[src/rtl/hamm_rx_deser.sv]
// hamm_rx_deser: recovers framed 7-bit Hamming codewords from a serial line into a valid/ready output register
// Ports: clk (rising edge), rst_n (async, active-low), ser_in (serial line, idles high),
//   d_hamm/hamm_valid/hamm_ready (codeword handshake), frame_err (one-cycle stop-bit error pulse),
//   overrun (sticky, set when a good frame is dropped), ovr_clr (synchronous clear of overrun).
// Option: define RX_SYNC_EN to pass ser_in through a 2-flop synchronizer (all sample points 2 cycles later).
module hamm_rx_deser #(
    parameter int CLKS_PER_BIT = 16
) (
    input  logic       clk,
    input  logic       rst_n,
    input  logic       ser_in,
    output logic [6:0] d_hamm,
    output logic       hamm_valid,
    input  logic       hamm_ready,
    output logic       frame_err,
    output logic       overrun,
    input  logic       ovr_clr
);
    localparam int HALF = CLKS_PER_BIT / 2;
    localparam int CW   = $clog2(CLKS_PER_BIT * 9);

    typedef enum logic [1:0] {IDLE, START, DATA, STOP} state_t;

    state_t        state_q, state_d;
    logic [CW-1:0] cnt_q, cnt_d, bit_pt;
    logic [2:0]    bit_q, bit_d;
    logic [6:0]    sh_q, sh_d, dat_q, dat_d;
    logic          vld_q, vld_d, ferr_q, ferr_d, ovr_q, ovr_d, hi_q, hi_d;
    logic          rx, at_start, at_bit, deliver, drop;

`ifdef RX_SYNC_EN
    logic [1:0] sync_q;
    always_ff @(posedge clk or negedge rst_n)
        if (!rst_n) sync_q <= 2'b11;
        else sync_q <= {sync_q[0], ser_in};
    assign rx = sync_q[1];
`else
    assign rx = ser_in;
`endif

    // The counter is cleared on the start-detect edge, so it reads (cycle - 1) at the edge of a given cycle.
    // bit_q indexes the next sample: 0..6 data bits, 7 the stop bit.
    assign at_start = cnt_q == CW'(HALF - 1);
    assign bit_pt   = CW'(HALF + (32'(bit_q) + 32'd1) * CLKS_PER_BIT - 1);
    assign at_bit   = cnt_q == bit_pt;

    always_comb begin
        state_d = state_q;
        cnt_d   = cnt_q + 1'b1;
        bit_d   = bit_q;
        sh_d    = sh_q;
        ferr_d  = 1'b0;
        deliver = 1'b0;
        // Requiring the raw pin high as well keeps the synchronizer's reset value from counting as line-high.
        hi_d    = hi_q | (rx & ser_in);
        case (state_q)
            IDLE: begin
                cnt_d = '0;
                bit_d = '0;
                if (hi_q && !rx) state_d = START;
            end
            START: if (at_start) state_d = rx ? IDLE : DATA;
            DATA: if (at_bit) begin
                sh_d  = {rx, sh_q[6:1]};
                bit_d = bit_q + 1'b1;
                if (bit_q == 3'd6) state_d = STOP;
            end
            STOP: if (at_bit) begin
                state_d = IDLE;
                deliver = rx;
                ferr_d  = !rx;
            end
            default: state_d = IDLE;
        endcase
        drop  = deliver & vld_q & !hamm_ready;
        dat_d = (deliver && !drop) ? sh_q : dat_q;
        vld_d = (deliver & !drop) | (vld_q & !hamm_ready);
        ovr_d = drop | (ovr_q & !ovr_clr);
    end

    always_ff @(posedge clk or negedge rst_n) begin
        if (!rst_n) begin
            state_q <= IDLE;
            cnt_q   <= '0;
            bit_q   <= '0;
            sh_q    <= '0;
            dat_q   <= '0;
            vld_q   <= 1'b0;
            ferr_q  <= 1'b0;
            ovr_q   <= 1'b0;
            hi_q    <= 1'b0;
        end else begin
            state_q <= state_d;
            cnt_q   <= cnt_d;
            bit_q   <= bit_d;
            sh_q    <= sh_d;
            dat_q   <= dat_d;
            vld_q   <= vld_d;
            ferr_q  <= ferr_d;
            ovr_q   <= ovr_d;
            hi_q    <= hi_d;
        end
    end

    assign d_hamm     = dat_q;
    assign hamm_valid = vld_q;
    assign frame_err  = ferr_q;
    assign overrun    = ovr_q;
endmodule

[config.mk]
export PLATFORM = ihp-sg13g2
export DESIGN_NAME = hamm_rx_deser
export DESIGN_NICKNAME = d
export VERILOG_FILES = /design/src/rtl/hamm_rx_deser.sv
export SDC_FILE = /design/constraint.sdc
export NUM_CORES = 1
export LEC_CHECK = 0
export ABC_CLOCK_PERIOD_IN_PS = 3050
export BUFFER_PORTS_ARGS = -buffer_cell sg13g2_buf_2
export CAP_MARGIN = 10
export CORE_ASPECT_RATIO = 1.2
export CORE_UTILIZATION = 50
export CTS_CLUSTER_DIAMETER = 50
export DETAILED_ROUTE_END_ITERATION = 7
export PLACE_DENSITY_LB_ADDON = 0.25
export SYNTH_ARGS = -nofsm -noshare
export SYNTH_HDL_FRONTEND = slang
export SYNTH_SLANG_ARGS = --single-unit
[constraint.sdc]
create_clock -name clk -period 3.05 [get_ports clk]
set_input_delay 0.61 -clock clk [delete_from_list [all_inputs] [get_ports clk]]
set_output_delay 0.61 -clock clk [all_outputs]
set_load 0.1 [all_outputs]
**After elaboration in Yosys (flattened, before gate mapping)**

Cells that the tools add are included.

- Flip-flop bits (word level): 31
- Input bits: 5
- Output and inout port bits: 10
- Word-level logic and storage cells: 58

- Add/subtract/negate cells: 5
- Equality and inequality tests: 11
- Multiplexer cells: 14
- Bitwise logic cells: 8
- Reduce and logical (&&, ||, !) cells: 11

Operator list:

| kind | count |
|---|---|
| $mux 2 | 6 |
| $ne 2x2->1 const B | 5 |
| $add 4x8->8 const A | 1 |
| $add 8x1->8 const B | 1 |
| $eq 8x3->1 const B | 1 |
| $eq 8x8->1 | 1 |
| $mux 8 | 1 |
| $pmux 2 s4 | 1 |
| $sub 8x1->8 const B | 1 |
| $pmux 3 s2 | 1 |
| $and 1x1->1 | 5 |
| $reduce_and 5->1 | 1 |
| $add 3x1->4 const B | 1 |
| $eq 2x2->1 const B | 2 |
| $logic_not 1->1 | 4 |
| $mux 1 | 4 |
| $reduce_and 2->1 | 2 |
| $add 3x1->3 const B | 1 |
| $eq 3x3->1 const B | 1 |
| $mux 3 | 1 |
| $or 1x1->1 | 3 |
| $eq 2x1->1 const B | 1 |
| $logic_and 1x1->1 | 2 |
| $logic_not 2->1 | 1 |
| $reduce_bool 2->1 | 1 |

**Logic depth before layout (Yosys ltp)**

- Depth in word-level cells: 11
- Mapped depth: 8
- Depth with buffers taken out: 6

**Worst setup path before layout**

Ideal clock, no wire load.

- Path type: register -> register
- Start: reg bit_q[1]
- End: reg dat_q[0], in the netlist d_hamm[0]
- Arrival: 1.214 ns
- Path slack: 1.712 ns
- Cell stages (with the launch flop): 9
- Buffers on the path: 2
- Period minus slack after synthesis: 1.338 ns
- Cell sequence: dfrbpq_1 buf_8 nand3b_1 nand3b_1 a22oi_1 nor4_2 nand4_1 buf_4 mux2_1

- Word-level cells in the longest chain between the ends: 10

RTL lines:

| element | RTL line | text |
|---|---|---|
| from (decl) | 26 | `logic [2:0] bit_q, bit_d;` |
| from (signal assigned) | 95 | `bit_q <= bit_d;` |
| $add 3x1->4 (*) | 44 | `assign bit_pt = CW'(HALF + (32'(bit_q) + 32'd1) * CLKS_PER_BIT - 1);` |
| $add 4x8->8 (*) | 44 |  |
| $sub 8x1->8 (*) | 44 |  |
| $eq 8x8->1 (*) | 45 | `assign at_bit = cnt_q == bit_pt;` |
| $mux 1 (*) | 68 | `STOP: if (at_bit) begin` |
| $mux 1 (*) | 56 | `case (state_q)` |
| $and 1x1->1 (2 in series) | 75 | `drop = deliver & vld_q & !hamm_ready;` |
| $logic_not 1->1 | 76 | `dat_d = (deliver && !drop) ? sh_q : dat_q;` |
| $logic_and 1x1->1 (*) | 76 |  |
| to (signal assigned) | 97 | `dat_q <= dat_d;` |
| to (decl) | 27 | `logic [6:0] sh_q, sh_d, dat_q, dat_d;` |

Every way passes the cells marked *; elsewhere a longest branch is shown, timed or not.
A chain may end at the register's enable or synchronous reset.

**Worst setup path after layout**

- Start: reg bit_q[1]
- End: reg dat_q[2], in the netlist d_hamm[2]

The elaborated chain is that of the path after synthesis.

==> metrics.yaml <==
global_routing:
  grt_pass1_vias: 1073
  grt_pass1_wl_mm: 6.43
  antenna_found_initial: 0
  grt_overflow: 0
  gr-usage-all-layers: 0.0526
  grt_start_max_net_pins: 9
placement:
  globalplace.congestion: 0.461
  place_inst: 150
  dp_worst_setup_slack_ns: 1.02
  portBuffers: 14
  dpl_cell_area_sq_um: 2770
  dpl.hpwl_mm: 2.83
setup_path:
  arrival_ns: 2.10
  path_max_fanout: 7
  cp_cell_sequence: "buf_1 > nand3b_1 > nand3b_1 > a22oi_1 > nor4_2 > nand4_1 > mux2_1"
  critical_path.most_common_cell: "nand3b_1"
  required_ns: 3.15
  path_delay_family: "simple AND/OR/NAND/NOR gates"
  r2r-end: "d_hamm[2]"
  crit_cells: 7
  crit_type: "reg2reg"
  start_kind: "flop"
  rr_worst_depth: 7
  reg2reg_from: "bit_q[1]"
  cp-end-kind: "flop"
  crit_slowest_cell: "nand4_1"
  critPathMaxStageDelay_ns: 0.56
  r2r_slack_ns: 1.04
  path_buf_inv: 1
final_layout:
  final_area_sq_um: 2910
  final_cells: 160
  drive_gt1_frac: 0.169
  fillers: 248
  post-route-util: 0.585
  nNetsFinal: 166
  area_growth_pct: 9.88
  n_antenna_cell: 0
power:
  pwr-share-comb: 0.192
  p_switching_uw: 267
  power_mw: 1.10
  switching_share: 0.242
  clkPwrFrac: 0.181
  p_leak_nw: 146
  p_int_uw: 837
  peakVddDrop_mv: 2.43
  pwr-share-seq: 0.627
  p_per_area_nw_per_um2: 380
timing:
  finalCritPeriodShare: 0.657
  skew_ns: 0.00299
  timing.final.crit_period_ns: 2.01
  drv_fanout: 0
  tns_ns: 0
  finalHoldViolations: 0
  fmax_mhz: 499
  max-slew-margin-rel: 0.777
  rsz0062_at_grt: "false"
  setup_slack_ns: 1.04
  setup_viol: 0
  fin_hold_ws_ns: 0.303
  worst_pin_slew_ns: 0.558
  slew_viol_final: 0
clocking:
  clk_path_buf_depth: 2
  cts-root-buf: "buf_4"
  clk_latency_ns: 0.22
  ctsHoldBuffers: 0
  htree_levels: 3
  clock-sinks: 31
  cts_setup_buffers: 0
  cts_buffers: 9
  cts_resized: 0
  cts_tree: "done"
  path_clk_slew_ns: 0.04
route:
  drtIter0Drc: 67
  num_vias: 1042
  ant_nets: 0
  vias_per_cell: 6.51
  drc: 0
  first_pass_iters: 4
  wl_mm: 3.86
  wire_per_inst_um: 24.1
worst_hold_path:
  min-delay-start: "cnt_q[3]"
  hold_path_class: "reg2reg"
  hold_depth: 2
  holdPathEnd: "cnt_q[3]"
die:
  die_h_um: 115
  fp.dieW_um: 101
  core-area_sq_um: 4970
  rows: 20
  tap_cells: 0
  io_pins: 15
  initial_core_util: 0.532
  dieArea_sq_um: 11600
logic_synthesis:
  synth_flop_cell: "dfrbpq_1"
  synth_top_area_share: 0.574
  synth.net_count: 138
  ys_warn_count: 1
  seq_area_frac_synth: 0.574
  synthTopCellsByArea: "dfrbpq_1, mux2_1, nor2_1"
  synth_seq_cells: 31
  synth_area_leader_cell: "dfrbpq_1"
  syn_area_per_cell_sq_um: 19.9
  ys_types: 29
  synth_cells: 133
  syn-cell-area_sq_um: 2650
flow_run:
  cap_violations: 0
status:
  status: "complete, no violations"
routing by layer:
metal   GRT usage  vias to the layer above  wire, um
Metal4          0                        0       180
Metal1          -                      540         -
Metal2      0.146                      462      2030
Metal5          0                        -         0
Metal3     0.0763                       40      1640
cells in the final DEF, fill, tap and decap left out:
cell type   n
or2_1       2
nand3_1     3
o21ai_1     4
nor2b_1     2
nand4_1     1
buf_4       9
mux2_1     14
mux2_2      1
nor4_1      4
a21o_1      1
or4_1       3
buf_1       6
a22oi_1     3
nor3_1      2
xor2_1      4
nand2_1     9
inv_1       7
and3_1      1
a21oi_1     5
buf_2      14
nand2b_1    5
nand3b_1    2
nand2_2     1
xnor2_1     4
nor4_2      1
a221oi_1    2
nor2_1     18
or2_2       1
dfrbpq_1   31
final cells by class:
| type | count | area (sq um) | area share |
|---|---|---|---|
| Sequential cell | 31 | 1520 | 0.522 |
| Inverter | 6 | 32.7 | 0.0112 |
| Timing Repair Buffer | 20 | 171 | 0.0587 |
| Clock inverter | 1 | 5.44 | 0.00187 |
| Clock buffer | 9 | 131 | 0.0449 |
| Multi-Input combinational cell | 93 | 1050 | 0.361 |
worst reg2reg max path, stage delays in order, from the launching register on:
cell,delay (ns)
dfrbpq_1,0.22
buf_1,0.15
nand3b_1,0.16
nand3b_1,0.09
a22oi_1,0.13
nor4_2,0.32
nand4_1,0.57
mux2_1,0.24
cell usage after synthesis (2+ instances only):
library cell and number:
a21oi_1 5, a221oi_1 2, a22oi_1 3, dfrbpq_1 31, inv_1 6, mux2_1 14
nand2_1 9, nand2b_1 5, nand3_1 3, nand3b_1 2, nor2_1 18, nor2b_1 2
nor3_1 2, nor4_1 4, o21ai_1 4, or2_1 2, or4_1 3, xnor2_1 4
xor2_1 4
power groups by stage:
stage          sequential, mW  combinational, mW  clock (mW)
3_5_place_dp            0.699              0.209           0
4_1_cts                 0.693              0.211       0.205
5_1_grt                 0.701              0.237       0.222
3_3_place_gp            0.693              0.202           0
2_1_floorplan           0.707              0.151           0
6_report                0.693              0.212       0.199
registers in the layout, indices dropped and copies added, names as in the netlist:
signal and flops:
frame_err 1, sh_q 7, hamm_valid 1, cnt_q 8, overrun 1, hi_q 1, state_q 2, bit_q 3
d_hamm 7
worst max-delay path by stage:
stage,startpoint,endpoint,slack (ns)
global placement,bit_q[1],d_hamm[0],1.22
floorplan,bit_q[1],d_hamm[0],1.71
finish,bit_q[1],d_hamm[2],1.04
CTS,bit_q[1],d_hamm[2],1.03
detailed placement,bit_q[1],d_hamm[2],1.02
global route,bit_q[1],d_hamm[3],0.89
kinds of logic after synthesis:
group           Yosys count  synth area share
flops                    31             0.574
compound gates           15            0.0589
buf+inv                   9            0.0295
xor+xnor                  8            0.0439
simple gates             55             0.190
mux                      15             0.104
No activity file was read; power rests on OpenSTA's default activity.
